**config.mk**
```make
export PLATFORM = asap7
export DESIGN_NAME = sweep_scheduler
export DESIGN_NICKNAME = d
export VERILOG_FILES = /design/src/rtl/sweep_scheduler_pkg.sv /design/src/rtl/sweep_scheduler_conv.sv /design/src/rtl/sweep_scheduler.sv
export SDC_FILE = /design/constraint.sdc
export NUM_CORES = 1
export LEC_CHECK = 0
export ABC_CLOCK_PERIOD_IN_PS = 1640
export BUFFER_PORTS_ARGS = -buffer_cell BUFx3_ASAP7_75t_R
export CAP_MARGIN = 20
export CORE_ASPECT_RATIO = 2
export CORE_MARGIN = 1
export CORE_UTILIZATION = 40
export CORNER = TC
export CTS_CLUSTER_SIZE = 24
export DETAILED_ROUTE_END_ITERATION = 10
export HOLD_SLACK_MARGIN = 8.0
export PLACE_DENSITY = 0.68
export SLEW_MARGIN = 0
export SYNTH_ARGS = -nofsm -noshare
export SYNTH_HDL_FRONTEND = slang
export SYNTH_SLANG_ARGS = --single-unit
```
**constraint.sdc**
```tcl
# times in ps, capacitances in fF
create_clock -name clock -period 1640 [get_ports clock]
set_clock_uncertainty 5 [all_clocks]
set_input_delay 164 -clock clock [delete_from_list [all_inputs] [get_ports clock]]
set_output_delay 164 -clock clock [all_outputs]
set_load 5 [all_outputs]
```
**src/rtl/sweep_scheduler_pkg.sv**
```systemverilog
// sweep_scheduler_pkg: shared state encoding, angle constants and helpers for the sweep scheduler
package sweep_scheduler_pkg;
  typedef enum logic [2:0] {
    ST_IDLE,
    ST_MOVE,
    ST_PING,
    ST_WAIT,
    ST_CONV,
    ST_OUT,
    ST_ADV
  } state_t;
  localparam int NUM_ANGLES = 6;
  localparam logic [2:0] MAX_IDX = 3'(NUM_ANGLES - 1);
  localparam logic POS = 1'b0;
  localparam logic NEG = 1'b1;
  localparam logic [3:0] TH_15  = 4'h1;
  localparam logic [3:0] TH_45  = 4'h3;
  localparam logic [3:0] TH_75  = 4'h5;
  localparam logic [3:0] TH_105 = 4'h7;
  localparam logic [3:0] TH_135 = 4'h9;
  localparam logic [3:0] TH_165 = 4'hB;
  function automatic logic [3:0] theta_of(input logic [2:0] idx);
    return {idx, 1'b1};
  endfunction
endpackage

```
**src/rtl/sweep_scheduler_conv.sv**
```systemverilog
// polar_to_cartesian: maps {theta code, r} to sign-magnitude x/y using 8-bit fixed-point sines
module polar_to_cartesian
  import sweep_scheduler_pkg::*;
(
  input  logic [3:0] theta_i,
  input  logic [7:0] r_i,
  output logic [8:0] x_o,
  output logic [8:0] y_o
);
  logic       outer, diag, x_neg;
  logic [7:0] kx, ky;
  always_comb begin
    outer = (theta_i == TH_15) || (theta_i == TH_165);
    diag  = (theta_i == TH_45) || (theta_i == TH_135);
    x_neg = (theta_i == TH_105) || (theta_i == TH_135) || (theta_i == TH_165);
    kx    = outer ? 8'd247 : diag ? 8'd181 : 8'd66;
    ky    = outer ? 8'd66 : diag ? 8'd181 : 8'd247;
    x_o   = {x_neg ? NEG : POS, 8'(({8'd0, r_i} * {8'd0, kx}) >> 8)};
    y_o   = {POS, 8'(({8'd0, r_i} * {8'd0, ky}) >> 8)};
  end
endmodule

```
**src/rtl/sweep_scheduler.sv**
```systemverilog
// sweep_scheduler: steps the servo across six angles, pings the ranger and streams converted points
module sweep_scheduler
  import sweep_scheduler_pkg::*;
#(
  parameter int SETTLE_CYCLES  = 2_700_000,
  parameter int TIMEOUT_CYCLES = 1_350_000
) (
  input  logic        clock,
  input  logic        reset_n,
  input  logic        enable,
  output logic [3:0]  servo_theta,
  output logic        range_start,
  input  logic        range_valid,
  input  logic [7:0]  range_value,
  output logic        point_valid,
  input  logic        point_ready,
  output logic [8:0]  point_x,
  output logic [8:0]  point_y,
  output logic [11:0] point_r_theta,
  output logic        point_timeout,
  output logic        sweep_done,
  output logic        busy
);
  localparam int MAXC = (SETTLE_CYCLES > TIMEOUT_CYCLES) ? SETTLE_CYCLES : TIMEOUT_CYCLES;
  localparam int CW = $clog2(MAXC + 1);
  localparam logic [CW-1:0] SETTLE_LD  = CW'(SETTLE_CYCLES - 1);
  localparam logic [CW-1:0] TIMEOUT_LD = CW'(TIMEOUT_CYCLES - 1);
  state_t        state_q;
  logic [CW-1:0] cnt_q;
  logic [2:0]    idx_q, idx_d;
  logic          dir_q, dir_d, at_end;
  logic [3:0]    servo_q;
  logic          rs_q, to_q, pv_q, pto_q, sd_q, busy_q;
  logic [11:0]   lat_q, prt_q;
  logic [8:0]    px_q, py_q, cx, cy;
  always_comb begin
    at_end = dir_q ? (idx_q == 3'd0) : (idx_q == MAX_IDX);
    idx_d  = at_end ? idx_q : dir_q ? idx_q - 3'd1 : idx_q + 3'd1;
    dir_d  = at_end ? ~dir_q : dir_q;
  end
  polar_to_cartesian u_conv (
    .theta_i(lat_q[11:8]),
    .r_i    (lat_q[7:0]),
    .x_o    (cx),
    .y_o    (cy)
  );
  // timeout is checked before range_valid so a coincident pulse loses
  always_ff @(posedge clock or negedge reset_n) begin
    if (!reset_n) begin
      state_q <= ST_IDLE;
      cnt_q   <= '0;
      idx_q   <= 3'd0;
      dir_q   <= 1'b0;
      servo_q <= TH_15;
      rs_q    <= 1'b0;
      lat_q   <= '0;
      to_q    <= 1'b0;
      pv_q    <= 1'b0;
      prt_q   <= '0;
      px_q    <= '0;
      py_q    <= '0;
      pto_q   <= 1'b0;
      sd_q    <= 1'b0;
      busy_q  <= 1'b0;
    end else begin
      rs_q <= 1'b0;
      sd_q <= 1'b0;
      case (state_q)
        ST_IDLE: if (enable) begin
          state_q <= ST_MOVE;
          cnt_q   <= SETTLE_LD;
          servo_q <= theta_of(idx_q);
          busy_q  <= 1'b1;
        end
        ST_MOVE: if (cnt_q == '0) state_q <= ST_PING;
                 else cnt_q <= cnt_q - 1'b1;
        ST_PING: begin
          rs_q    <= 1'b1;
          cnt_q   <= TIMEOUT_LD;
          state_q <= ST_WAIT;
        end
        ST_WAIT: if (cnt_q == '0) begin
          lat_q   <= {theta_of(idx_q), 8'd0};
          to_q    <= 1'b1;
          state_q <= ST_CONV;
        end else begin
          cnt_q <= cnt_q - 1'b1;
          if (range_valid) begin
            lat_q   <= {theta_of(idx_q), range_value};
            to_q    <= 1'b0;
            state_q <= ST_CONV;
          end
        end
        ST_CONV: begin
          prt_q   <= lat_q;
          px_q    <= cx;
          py_q    <= cy;
          pto_q   <= to_q;
          pv_q    <= 1'b1;
          state_q <= ST_OUT;
        end
        ST_OUT: if (point_ready) begin
          pv_q    <= 1'b0;
          sd_q    <= at_end;
          state_q <= ST_ADV;
        end
        ST_ADV: begin
          idx_q <= idx_d;
          dir_q <= dir_d;
          if (enable) begin
            state_q <= ST_MOVE;
            cnt_q   <= SETTLE_LD;
            servo_q <= theta_of(idx_d);
          end else begin
            state_q <= ST_IDLE;
            busy_q  <= 1'b0;
          end
        end
        default: state_q <= ST_IDLE;
      endcase
    end
  end
  assign servo_theta   = servo_q;
  assign range_start   = rs_q;
  assign point_valid   = pv_q;
  assign point_x       = px_q;
  assign point_y       = py_q;
  assign point_r_theta = prt_q;
  assign point_timeout = pto_q;
  assign sweep_done    = sd_q;
  assign busy          = busy_q;
endmodule

```
* Word level (Yosys, flattened, before mapping) *
Index checks and enable logic that the tools add are counted.

word-level totals
  register bits = 80
  output and inout bits = 39
  word-level logic and storage cells = 94

cells by class
  add/sub/neg operators = 3
  multiply operators = 2
  eq/ne operators = 20
  mux-type cells = 33
  bitwise logic cells = 1
  reductions and logical operators = 20

operator list
  cell                     count
  $pmux W22 S3             1
  $mux W22                 2
  $mul A8 B8 Y16           2
  $mux W12                 2
  $mux W8                  3
  $logic_not A22 Y1        1
  $sub A22 B1 Y22 const B  1
  $mux W3                  7
  $pmux W3 S7              1
  $eq A3 B3 Y1 const B     4
  $ne A2 B2 Y1 const B     6
  $mux W1                  11
  $reduce_and A3 Y1        3
  $eq A4 B4 Y1 const B     2
  $mux W4                  2
  $pmux W4 S2              1
  $mux W7                  1
  $eq A3 B2 Y1 const B     2
  $logic_not A3 Y1         2
  $reduce_and A2 Y1        3
  $reduce_bool A2 Y1       3
  $eq A4 B1 Y1 const B     1
  $eq A4 B2 Y1 const B     1
  $eq A4 B3 Y1 const B     1
  other kinds (11)         16

* Logic depth before layout (Yosys ltp) *
Gate-level depths: netlist of run 1.

  word-level depth = 5
  mapped depth = 22

* Hierarchy *
A second synthesis of run 1 with hierarchy kept.

unflattened totals
  cell total of the unflattened synthesis = 866
  area, all modules = 110.677 um2

modules (own cells, without submodules)
  module              instances  cells an instance  area each (um2)
  sweep_scheduler     1          421                61.163
  polar_to_cartesian  1          445                49.514

* Worst setup path after synthesis of run 1 *
No wires, ideal clock.

  path type = register -> register
  start = reg lat_q[9]
  end = reg py_q[4], in the netlist point_y[4]
  library setup time = 19.7 ps
  arrival = 717.3 ps
  required time = 1615.3 ps
  setup slack = 898.0 ps
  cell stages (with the launch flop) = 19
  clock period less this slack = 742.0 ps
  cells stage by stage = DFFASRHQNx1 > XOR2x2 > OR3x1 > BUFx2 > AND2x2 > FAx1 > INVx1 > FAx1 > INVx1 > FAx1 > INVx1 > FAx1 > OR2x2 > AND3x1 > OA211x2 > OA31x2 > OA31x2 > OA222x2 > AND3x2

between the ends
  cells in the longest elaborated chain, start to end = 5
  elaborated cells on any way between the ends = 9

RTL lines
  what                                                 line                        RTL
  start: declaration                                   sweep_scheduler.sv:34       logic [11:0] lat_q, prt_q;
  start signal: assignment                             sweep_scheduler.sv:83       lat_q <= {theta_of(idx_q), 8'd0};
  start signal: assignment                             sweep_scheduler.sv:89       lat_q <= {theta_of(idx_q), range_value};
  $eq A4 B2 Y1 / $eq A4 B4 Y1 (equally long branches)  sweep_scheduler_conv.sv:14  diag = (theta_i == TH_45) || (theta_i == TH_135);
  $logic_or A1 B1 Y1                                   sweep_scheduler_conv.sv:14
  $mux W7                                              sweep_scheduler_conv.sv:17  ky = outer ? 8'd66 : diag ? 8'd181 : 8'd247;
  $mux W8 *                                            sweep_scheduler_conv.sv:17
  $mul A8 B8 Y16 *                                     sweep_scheduler_conv.sv:19  y_o = {POS, 8'(({8'd0, r_i} * {8'd0, ky}) >> 8)};
  end signal: assignment                               sweep_scheduler.sv:97       py_q <= cy;
  end: declaration                                     sweep_scheduler.sv:35       logic [8:0] px_q, py_q, cx, cy;

Mark *: on every way between the ends. The rest lies on a longest branch, timed or not.
A chain may end at the register's enable or synchronous reset.

* Worst setup path after layout of run 1 *
  start = reg lat_q[8]
  end = reg py_q[4], in the netlist point_y[4]

Same word-level chain as after synthesis.

==> results.md, run 1 <==
* Global placer's final weighted congestion at 0.630
* Most common cell after layout, fill and taps aside: INVx1
* Cell row count at 83
* Worst Setup End Kind: flop
* Slew of the pin with the lowest slew margin at 232 ps
* H-tree depth at 3
* Largest family of logic cells by synthesized area: compound AO/OA/AOI/OAI gates
* Final setup fails at 0
* Non-Filler Instances at 1055
* Synthesized area at 102 µm²
* Clock power share at 0.537
* Syn avg cell area at 0.130 µm²
* Largest net degree at the start of global routing at 52
* Highest Signal Layer: M5
* Adder-Cell Fraction of Synth Area at 0.103
* Main area contributors after synthesis: DFFASRHQNx1 29%, XNOR2x2 8.1%, FAx1 7.6%
* Overall routing resource usage at 0.0819
* Post-DRT Antenna Nets at 0
* M2 WL at 621 µm
* Area growth syn-to-layout at 11.3%
* Hpwl dp at 1730 µm
* Compound-Gate Fraction of Synth Area at 0.210
* Maximum clock rate at 1.11 GHz
* Seq pwr share at 0.419
* MaxCap Viol Count at 0
* Max-slew headroom at 0.275
* Startpoint types: flop
* DRC errors left at 0
* WP data required at 1674 ps
* CTS Root Buffer Type: BUFx8
* Final Core Density at 0.451
* Crit Path Category: reg2reg
* Minimum clock period at 898 ps
* WL M4 at 114 µm
* Vias in the first global route at 6673
* P_sw at 0.0000251 W
* CP max FO at 12
* Clk pin slew, worst setup/hold paths at 17 ps
* Yosys warnings at 1
* GRT overflow at 0
* Final slew viol count at 0
* 1st-iter DRT viols at 135
* Tcrit/Tclk final at 0.548
* Main synth FF type: DFFASRHQNx1
* Clock latency on the worst-skew pair at 58 ps
* CTS Buf Count at 9
* P_int at 0.0000614 W
* Die Height at 24.6 µm
* First-pass GRT wire length at 3350 µm
* Mapped Cells at 788
* VDD IR max at 467 µV
* Worst Hold Class: reg2reg
* Number of nets in the layout at 936
* CTS Hold Bufs at 0
* DIE AREA at 328 µm²
* FF+latch count, synth at 79
* Starting Density at 0.405
* Post-synthesis simple-gate area fraction at 0.196
* 1st-pass router iterations at 4
* Total power at 0.0000866 W
* Netlist cell types at 43
* Leakage power at 113 nW
* Setup Buffers After CTS at 0
* Via density per instance at 6.56
* Critical Path AT at 932 ps
* DP Cell Count at 1040
* Xor/xnor share of the synthesized area at 0.113
* Layout cell share with drive strength beyond 1 at 0.327
* Outcome: completed
* CTS tree: built
* Asr flop ratio synth at 1.00
* Number of I/O pins at 52
* Top-area cell type share of the netlist area at 0.293
* Switch share at 0.289
* Wire length per cell at 2.03 µm
* Clock Sinks at 79
* Final hold viol count at 0
* M3 routed WL at 1280 µm
* Floorplan core area at 253 µm²
* Diodes inserted at 0
* Final TNS setup at 0 ps
* Final wirelength at 2150 µm
* CTS resizes at 0
* Longest Clk Path Bufs at 2
* # port buffers at 49
* Logic gate share of total power at 0.043
* Vias at 6919
* Post-route cell area at 114 µm²
* RSZ-0062 raised after global routing: no
* Die width at 13.3 µm
* Post-synth top area cell: DFFASRHQNx1
* Pwr/cell area at 760 nW/µm²
* Commonest non-fill, non-tap cells in the layout: 119 x INVx1, 80 x TIEHIx1, 79 x DFFASRHQNx1, 56 x AO21x1, 52 x XNOR2x2
* DP Area at 112 µm²
* Sequential-to-total area share from yosys stat at 0.293
## path summary, 6_finish.rpt
check | startpoint | to | slack (ps) | cells past startpoint
max | lat_q[8] | point_y[4] | 742 | 18
min | cnt_q[18] | cnt_q[18] | 51 | 1
max reg2reg | lat_q[8] | point_y[4] | 742 | 18
min reg2reg | cnt_q[18] | cnt_q[18] | 51 | 1
max in group asynchronous | reset_n | idx_q[0] | 1394 | 2
min in group asynchronous | reset_n | point_x[1] | 106 | 1
## sequential cells by signal (all words and copies together) (netlist names)
| signal | cells |
|---|---|
| point_x | 9 |
| sweep_done | 1 |
| idx_q | 3 |
| point_timeout | 1 |
| dir_q | 1 |
| range_start | 1 |
| servo_theta | 3 |
| cnt_q | 22 |
| point_valid | 1 |
| busy | 1 |
| lat_q | 12 |
| point_y | 8 |
| to_q | 1 |
| state_q | 3 |
| point_r_theta | 12 |
## Yosys cell counts, types with 18 or more instances
cell type / n
AND2x2: 38
AND3x1: 42
AO21x1: 56
AOI21x1: 18
BUFx2: 38
DFFASRHQNx1: 79
FAx1: 38
INVx1: 119
MAJx2: 21
NAND2x1: 43
NOR2x1: 28
OA21x2: 51
OAI21x1: 28
OR2x2: 25
OR3x1: 27
XNOR2x2: 52
XOR2x2: 18
## per-layer routing
layer | vias to the layer above | GRT usage
M7 | - | 0
M5 | 0 | 0.0454
M6 | 0 | 0
M1 | 2606 | -
M4 | 72 | 0.0161
M3 | 294 | 0.199
M2 | 3947 | 0.133
## per-stage QoR
stage	setup slack, ps	hold slack (ps)
after floorplan	898	49.1
after global placement	775	50.3
after detailed placement	753	51.5
after CTS	750	51.1
after global routing	710	53.3
final	742	51.0
## worst max-delay path, cell delays in order, from the launching register on
cell,delay (ps)
DFFASRHQNx1,97
INVx1,72
AND3x1,75
OR2x2,41
INVx1,15
FAx1,79
INVx1,28
FAx1,27
INVx1,21
FAx1,93
INVx1,20
FAx1,79
OR2x2,42
AND3x1,27
AO32x1,28
OA31x2,28
OA31x2,34
OA222x2,35
AND3x2,28
## final cells by class
cell class                      instances  area [µm²]
Fill cell                            1293         139
Multi-Input combinational cell        544        63.7
Sequential cell                        79        29.9
Inverter                              119        5.21
Tap cell                              166        4.84
Timing Repair Buffer                   51        4.46
Tie cell                               81        3.54
Clock buffer                           11        1.95
Clock inverter                          4       0.350
## power groups by stage
stage               Combinational (W)   Clock, W  Sequential [W]
finish                     0.00000374  0.0000465       0.0000363
global route               0.00000406  0.0000497       0.0000363
CTS                        0.00000373  0.0000476       0.0000363
detailed placement         0.00000373          0       0.0000373
global placement           0.00000374          0       0.0000373
floorplan                  0.00000173          0       0.0000373
## kinds of logic (layout without fill, tap and decap cells)
family | Yosys count | count (layout)
flops | 79 | 79
buf+inv | 163 | 185
simple gates | 222 | 222
compound gates | 191 | 191
other cells | 2 | 81
xor+xnor | 72 | 72
fa+ha+maj | 59 | 59
Power figures use the tool's default switching activity.
==> run 2: changes to the inputs <==
--- a/config.mk
+++ b/config.mk
@@ -5,7 +5,8 @@
 export SDC_FILE = /design/constraint.sdc
 export NUM_CORES = 1
 export LEC_CHECK = 0
-export ABC_CLOCK_PERIOD_IN_PS = 1640
+export ABC_AREA = 1
+export ABC_CLOCK_PERIOD_IN_PS = 937
 export BUFFER_PORTS_ARGS = -buffer_cell BUFx3_ASAP7_75t_R
 export CAP_MARGIN = 20
 export CORE_ASPECT_RATIO = 2
==> constraint.sdc (replaced) <==
# times in ps, capacitances in fF
create_clock -name clock -period 937 [get_ports clock]
set_clock_uncertainty 5 [all_clocks]
set_input_delay 93.7 -clock clock [delete_from_list [all_inputs] [get_ports clock]]
set_output_delay 93.7 -clock clock [all_outputs]
set_load 5 [all_outputs]
==> results.md, run 2 <==
* Outcome: completed (unchanged)
* DRC errors left at 0 (unchanged)
* Reg2reg end: point_x[6] (was point_y[4])
* Max reg flops at 22 (unchanged)
* Clock Sinks at 79 (unchanged)
* Largest register by flop count: cnt_q (unchanged)
* Final hold viol count at 0 (unchanged)
* Die Height at 24.8 µm (was 24.6 µm)
* Wire length per cell at 1.76 µm (was 2.03 µm)
* First-pass GRT wire length at 3120 µm (was 3350 µm)
* Synth cell count leaders: 165 x INVx1, 84 x AO21x1, 81 x NOR2x1 (was 119 x INVx1, 79 x DFFASRHQNx1, 56 x AO21x1)
* Top-area cell type share of the netlist area at 0.289 (was 0.293)
* Longest Clk Path Bufs at 2 (unchanged)
* Crit Path Category: reg2reg (unchanged)
* Reg2reg path depth at 22 (was 18)
* Diodes inserted at 0 (unchanged)
* Area growth syn-to-layout at 12.5% (was 11.3%)
* Cell row count at 83 (unchanged)
* Yosys warnings at 1 (unchanged)
* Sequential-to-total area share from yosys stat at 0.289 (was 0.293)
* CTS resizes at 0 (unchanged)
* DIE AREA at 331 µm² (was 328 µm²)
* Starting Density at 0.407 (was 0.405)
* RSZ-0062 raised after global routing: no (unchanged)
* CTS Root Buffer Type: BUFx8 (unchanged)
* MaxCap Viol Count at 0 (unchanged)
* Hold slack at 37.0 ps (was 51.0 ps)
* Critical Path AT at 841 ps (was 932 ps)
* M2 WL at 560 µm (was 621 µm)
* Most common cell after layout, fill and taps aside: INVx1 (unchanged)
* Slew of the pin with the lowest slew margin at 246 ps (was 232 ps)
* Clk pin slew, worst setup/hold paths at 18 ps (was 17 ps)
* Number of I/O pins at 52 (unchanged)
* WP data required at 974 ps (was 1674 ps)
* Main synth FF type: DFFASRHQNx1 (unchanged)
* Via density per instance at 6.02 (was 6.56)
* Max-slew headroom at 0.232 (was 0.275)
* CP max FO at 14 (was 12)
* Main area contributors after synthesis: DFFASRHQNx1 29%, XOR2x2 11%, FAx1 7.5% (was DFFASRHQNx1 29%, XNOR2x2 8.1%, FAx1 7.6%)
* Number of nets in the layout at 975 (was 936)
* Synthesized area at 104 µm² (was 102 µm²)
* H-tree depth at 3 (unchanged)
* GRT overflow at 0 (unchanged)
* FF+latch count, synth at 79 (unchanged)
* Worst Setup End Kind: flop (unchanged)
* Minimum clock period at 804 ps (was 898 ps)
* Mapped Cells at 811 (was 788)
* 1st-pass router iterations at 3 (was 4)
* Largest net degree at the start of global routing at 48 (was 52)
* Global placer's final weighted congestion at 0.570 (was 0.630)
* Worst Hold Class: in2async (was reg2reg)
* Vias at 6596 (was 6919)
* CTS Hold Bufs at 0 (unchanged)
* Final wirelength at 1930 µm (was 2150 µm)
* Maximum clock rate at 1.24 GHz (was 1.11 GHz)
* FF-to-FF setup slack at 133 ps (was 742 ps)
* Setup Buffers After CTS at 0 (unchanged)
* Tcrit/Tclk final at 0.858 (was 0.548)
* Post-DRT Antenna Nets at 0 (unchanged)
* Worst R2R Start: lat_q[10] (was lat_q[8])
* Final setup fails at 0 (unchanged)
* Clock latency on the worst-skew pair at 58 ps (about the same)
* Overall routing resource usage at 0.0745 (was 0.0819)
* Final TNS setup at 0 ps (unchanged)
* M3 routed WL at 1210 µm (was 1280 µm)
* Syn avg cell area at 0.128 µm² (was 0.130 µm²)
* # port buffers at 49 (unchanged)
* Hpwl dp at 1610 µm (was 1730 µm)
* WL M4 at 98 µm (was 114 µm)
* Layout cell share with drive strength beyond 1 at 0.269 (was 0.327)
* Final slew viol count at 0 (unchanged)
* Die width at 13.4 µm (was 13.3 µm)
* Commonest non-fill, non-tap cells in the layout: 165 x INVx1, 84 x AO21x1, 81 x NOR2x1, 80 x TIEHIx1, 79 x DFFASRHQNx1 (was 119 x INVx1, 80 x TIEHIx1, 79 x DFFASRHQNx1, 56 x AO21x1, 52 x XNOR2x2)
* CTS Buf Count at 9 (unchanged)
* CTS tree: built (unchanged)
* Most frequent cell after synthesis: INVx1 (unchanged)
* 1st-iter DRT viols at 109 (was 135)
* Startpoint types: flop (unchanged)
* Floorplan core area at 254 µm² (was 253 µm²)
* Netlist cell types at 43 (unchanged)
* Post-synth top area cell: DFFASRHQNx1 (unchanged)
* Asr flop ratio synth at 1.00 (unchanged)
* Vias in the first global route at 6535 (was 6673)
==> run 2: changes by cell type after synthesis, sizes merged, moves of 30 or more <==
cell,before,now
NOR2,28,87
OA21,51,21
AO21,56,88
XNOR2,54,18
INV,119,172
XOR2,18,76
==> run 2: worst max path at each step <==
stage | from | end | cells after the start
after floorplan | lat_q[8] | point_x[6] | 21
after global placement | lat_q[10] | point_x[6] | 22
after detailed placement | lat_q[10] | point_x[6] | 22
after CTS | lat_q[10] | point_x[6] | 22
after global routing | lat_q[10] | point_x[6] | 22
final | lat_q[10] | point_x[6] | 22
==> run 2: layer usage <==
| metal | GRT usage | vias up | share of wire |
|---|---|---|---|
| M2 | 0.122 | 3743 | 0.29 |
| M1 | - | 2567 | - |
| M7 | 0 | - | 0 |
| M3 | 0.190 | 237 | 0.63 |
| M5 | 0.0243 | 0 | 0.032 |
| M4 | 0.0178 | 49 | 0.051 |
| M6 | 0 | 0 | 0 |
==> run 2: kinds of logic after synthesis <==
kind of cell,synth area share
AOI/OAI and AO/OA,0.174
xor gates and xnor gates,0.146
adders and majority gates,0.0838
buffers and inverters,0.0960
DFF,0.289
other,0.000845
and+or+nand+nor,0.210
==> run 2: cell type report <==
class / instances / area (µm²)
Fill cell: 1301 / 138
Inverter: 172 / 7.65
Clock inverter: 6 / 0.831
Multi-Input combinational cell: 531 / 63.6
Tap cell: 166 / 4.84
Tie cell: 81 / 3.54
Timing Repair Buffer: 50 / 4.37
Sequential cell: 79 / 29.9
Clock buffer: 10 / 1.78
==> run 2: stage by stage <==
step | area [µm²] | worst slack, ps | std cells | util
floorplan | 107 | 243 | 890 | -
global placement | 114 | 147 | 1079 | 0.448
detailed placement | 114 | 135 | 1079 | 0.448
CTS | 117 | 137 | 1095 | 0.459
global route | 117 | 91.7 | 1095 | 0.459
finish | 117 | 133 | 1095 | 0.459
==> run 2: critical path, cell delays in order, from the launching register on <==
cell and delay [ps]:
DFFASRHQNx1 96, INVx2 26, NOR2x2 33, INVx2 34
NOR2x1 36, NOR2x1 32, INVx1 27, XOR2x2 44
FAx1 68, FAx1 57, INVx1 21, FAx1 48
INVx1 19, FAx1 36, INVx1 21, FAx1 24
INVx1 20, AO21x1 24, AO21x1 30, AOI22x1 17
OA21x2 25, XOR2x2 22, AO21x1 18
Power of run 2 is left out: the tool's default activity adds up to more than one toggle a clock period on the data nets, which glitch-free logic cannot reach.
==> run 3: changes to the inputs <==
--- a/config.mk
+++ b/config.mk
@@ -9,15 +9,17 @@
 export ABC_CLOCK_PERIOD_IN_PS = 937
 export BUFFER_PORTS_ARGS = -buffer_cell BUFx3_ASAP7_75t_R
 export CAP_MARGIN = 20
-export CORE_ASPECT_RATIO = 2
+export CORE_ASPECT_RATIO = 0.8
 export CORE_MARGIN = 1
 export CORE_UTILIZATION = 40
 export CORNER = TC
 export CTS_CLUSTER_SIZE = 24
 export DETAILED_ROUTE_END_ITERATION = 10
 export HOLD_SLACK_MARGIN = 8.0
-export PLACE_DENSITY = 0.68
+export PLACE_DENSITY = 0.67
 export SLEW_MARGIN = 0
 export SYNTH_ARGS = -nofsm -noshare
 export SYNTH_HDL_FRONTEND = slang
+export SYNTH_HIERARCHICAL = 1
+export SYNTH_MINIMUM_KEEP_SIZE = 0
 export SYNTH_SLANG_ARGS = --single-unit
==> results.md, run 3 <==
* Cell row count at 55 (was 83)
* Minimum clock period at 783 ps (was 804 ps)
* Vias in the first global route at 6579 (was 6535)
* CTS tree: built (unchanged)
* Netlist cell types at 42 (was 43)
* Via density per instance at 6.39 (was 6.02)
* Commonest non-fill, non-tap cells in the layout: 186 x INVx1, 91 x NAND2x1, 89 x NOR2x1, 81 x TIEHIx1, 80 x DFFASRHQNx1 (was 165 x INVx1, 84 x AO21x1, 81 x NOR2x1, 80 x TIEHIx1, 79 x DFFASRHQNx1)
* 1st-pass router iterations at 4 (was 3)
* Number of I/O pins at 52 (unchanged)
* Wire length per cell at 1.69 µm (was 1.76 µm)
* Final setup fails at 0 (unchanged)
* Filler Cell Count at 1468 (was 1301)
* Sequential-to-total area share from yosys stat at 0.272 (was 0.289)
* Die width at 20.7 µm (was 13.4 µm)
* Floorplan core area at 277 µm² (was 254 µm²)
* Clk pin slew, worst setup/hold paths at 25 ps (was 18 ps)
* Max-slew headroom at 0.338 (was 0.232)
* Synthesized area at 112 µm² (was 104 µm²)
* Die Height at 16.9 µm (was 24.8 µm)
* Startpoint types: flop (unchanged)
* WP data required at 980 ps (was 974 ps)
* CTS Hold Bufs at 0 (unchanged)
* Most frequent cell after synthesis: INVx1 (unchanged)
* Worst Hold Class: in2async (unchanged)
* Vias at 7282 (was 6596)
* Sequential cell area at 30.3 µm² (was 29.9 µm²)
* Crit Path Category: reg2reg (unchanged)
* FF-to-FF setup slack at 154 ps (was 133 ps)
* Worst Setup End Kind: flop (unchanged)
* Main area contributors after synthesis: DFFASRHQNx1 27%, XOR2x2 10%, FAx1 7.7% (was DFFASRHQNx1 29%, XOR2x2 11%, FAx1 7.5%)
* Hold slack at 26.5 ps (was 37.0 ps)
* Number of nets in the layout at 1080 (was 975)
* H-tree depth at 3 (unchanged)
* Diodes inserted at 0 (unchanged)
* Mapped Cells at 908 (was 811)
* Hpwl dp at 1540 µm (was 1610 µm)
* CTS resizes at 0 (unchanged)
* Outcome: completed (unchanged)
* First-pass GRT wire length at 3190 µm (was 3120 µm)
* Post-synth top area cell: DFFASRHQNx1 (unchanged)
* Maximum clock rate at 1.28 GHz (was 1.24 GHz)
* Non-Filler Instances at 1139 (was 1095)
* GRT overflow at 0 (unchanged)
* Clock Sinks at 80 (was 79)
* Area growth syn-to-layout at 9.36% (was 12.5%)
* Yosys warnings at 33 (was 1)
* Layout cell share with drive strength beyond 1 at 0.231 (was 0.269)
* Asr flop ratio synth at 1.00 (unchanged)
* Post-route cell area at 122 µm² (was 117 µm²)
* Syn avg cell area at 0.123 µm² (was 0.128 µm²)
* CTS Buf Count at 9 (unchanged)
* Max reg flops at 22 (unchanged)
* Overall routing resource usage at 0.0691 (was 0.0745)
* Multi-input gate area at 70.1 µm² (was 63.6 µm²)
* Starting Density at 0.404 (was 0.407)
* CP max FO at 11 (was 14)
* DRC errors left at 0 (unchanged)
* Final slew viol count at 0 (unchanged)
* FF+latch count, synth at 80 (was 79)
* DP Area at 121 µm² (was 114 µm²)
* RSZ-0062 raised after global routing: no (unchanged)
* Top-area cell type share of the netlist area at 0.272 (was 0.289)
* Final hold viol count at 0 (unchanged)
* Most common cell after layout, fill and taps aside: INVx1 (unchanged)
* Post-DRT Antenna Nets at 0 (unchanged)
* Global placer's final weighted congestion at 0.562 (was 0.570)
* Slew of the pin with the lowest slew margin at 212 ps (was 246 ps)
* # port buffers at 50 (was 49)
* Final TNS setup at 0 ps (unchanged)
* CTS Root Buffer Type: BUFx4 (was BUFx8)
* Clock latency on the worst-skew pair at 67 ps (was 58 ps)
* Largest register by flop count: cnt_q (unchanged)
* Setup Buffers After CTS at 0 (unchanged)
* Largest net degree at the start of global routing at 63 (was 48)
* MaxCap Viol Count at 0 (unchanged)
* Synth cell count leaders: 186 x INVx1, 91 x NAND2x1, 89 x NOR2x1 (was 165 x INVx1, 84 x AO21x1, 81 x NOR2x1)
* Longest Clk Path Bufs at 2 (unchanged)
* 1st-iter DRT viols at 146 (was 109)
* Tcrit/Tclk final at 0.835 (was 0.858)
* Critical Path AT at 826 ps (was 841 ps)
* Main synth FF type: DFFASRHQNx1 (unchanged)
* DIE AREA at 350 µm² (was 331 µm²)
* DP Cell Count at 1124 (was 1079)
* Final wirelength at 1930 µm (about the same)
==> run 3: changes by cell type in the layout (fill, tap and decap cells not counted), moves of 9 or more <==
cell | before | now
AOI21x1 | 13 | 35
BUFx4 | 0 | 9
NAND2x1 | 38 | 91
AO21x1 | 84 | 65
BUFx8 | 9 | 0
OAI21x1 | 29 | 47
INVx1 | 165 | 186
==> run 3: layout make-up <==
type	count	area share
multi-input cells	605	0.574
flip-flops and latches	80	0.248
inverters	194	0.0711
repair buffers	53	0.0380
tie cells	82	0.0294
well taps	110	0.0263
clock buffers	11	0.00979
clock inverters	4	0.00287
==> run 3: path summary, 6_finish.rpt <==
path	startpoint	end	depth (start not counted)
max	lat_q[8]	point_y[5]	22
min	reset_n	point_y[0]	1
max reg2reg	lat_q[8]	point_y[5]	22
min reg2reg	lat_q[8]	lat_q[8]	1
max in group asynchronous	reset_n	cnt_q[11]	2
min in group clock	range_value[4]	lat_q[4]	3
==> run 3: logic make-up (layout without fill, tap and decap cells) <==
family / after synthesis / in the layout / synth area share
simple gates: 296 / 296 / 0.254
buf+inv: 221 / 262 / 0.0995
compound gates: 178 / 178 / 0.170
xor+xnor: 86 / 86 / 0.124
flops: 80 / 80 / 0.272
fa+ha+maj: 45 / 45 / 0.0803
other cells: 2 / 82 / 0.000784
==> run 3: worst max-delay path: stages, from the launching register on <==
cell and delay (ps):
DFFASRHQNx1 66, INVx1 55, INVx4 19, NOR2x2 17
NAND2x1 31, NAND2x1 37, NOR2x2 28, NAND2x1 21
INVx1 16, FAx1 110, AOI21x1 49, FAx1 71
INVx1 19, NAND2x1 19, OAI21x1 16, AO22x1 32
FAx1 23, INVx1 18, AO32x1 37, NAND2x1 13
OA21x2 23, XOR2x1 19, AO21x1 18
==> run 3: layer usage <==
layer  GRT usage  vias up  share of wire  routed length (µm)
M7             0        -              0                   0
M6             0        0              0                   0
M5        0.0145        0          0.020                  39
M4        0.0168       50          0.073                 141
M3         0.125      310           0.45                 873
M2         0.183     4093           0.45                 872
M1             -     2829              -                   -
==> run 3: through the flow <==
| step | worst slack [ps] | utilization |
|---|---|---|
| 2_1_floorplan | 228 | - |
| 3_3_place_gp | 170 | 0.436 |
| 3_5_place_dp | 157 | 0.436 |
| 4_1_cts | 155 | 0.441 |
| 5_1_grt | 114 | 0.441 |
| 6_report | 154 | 0.441 |
Power of run 3 is left out for the same reason.
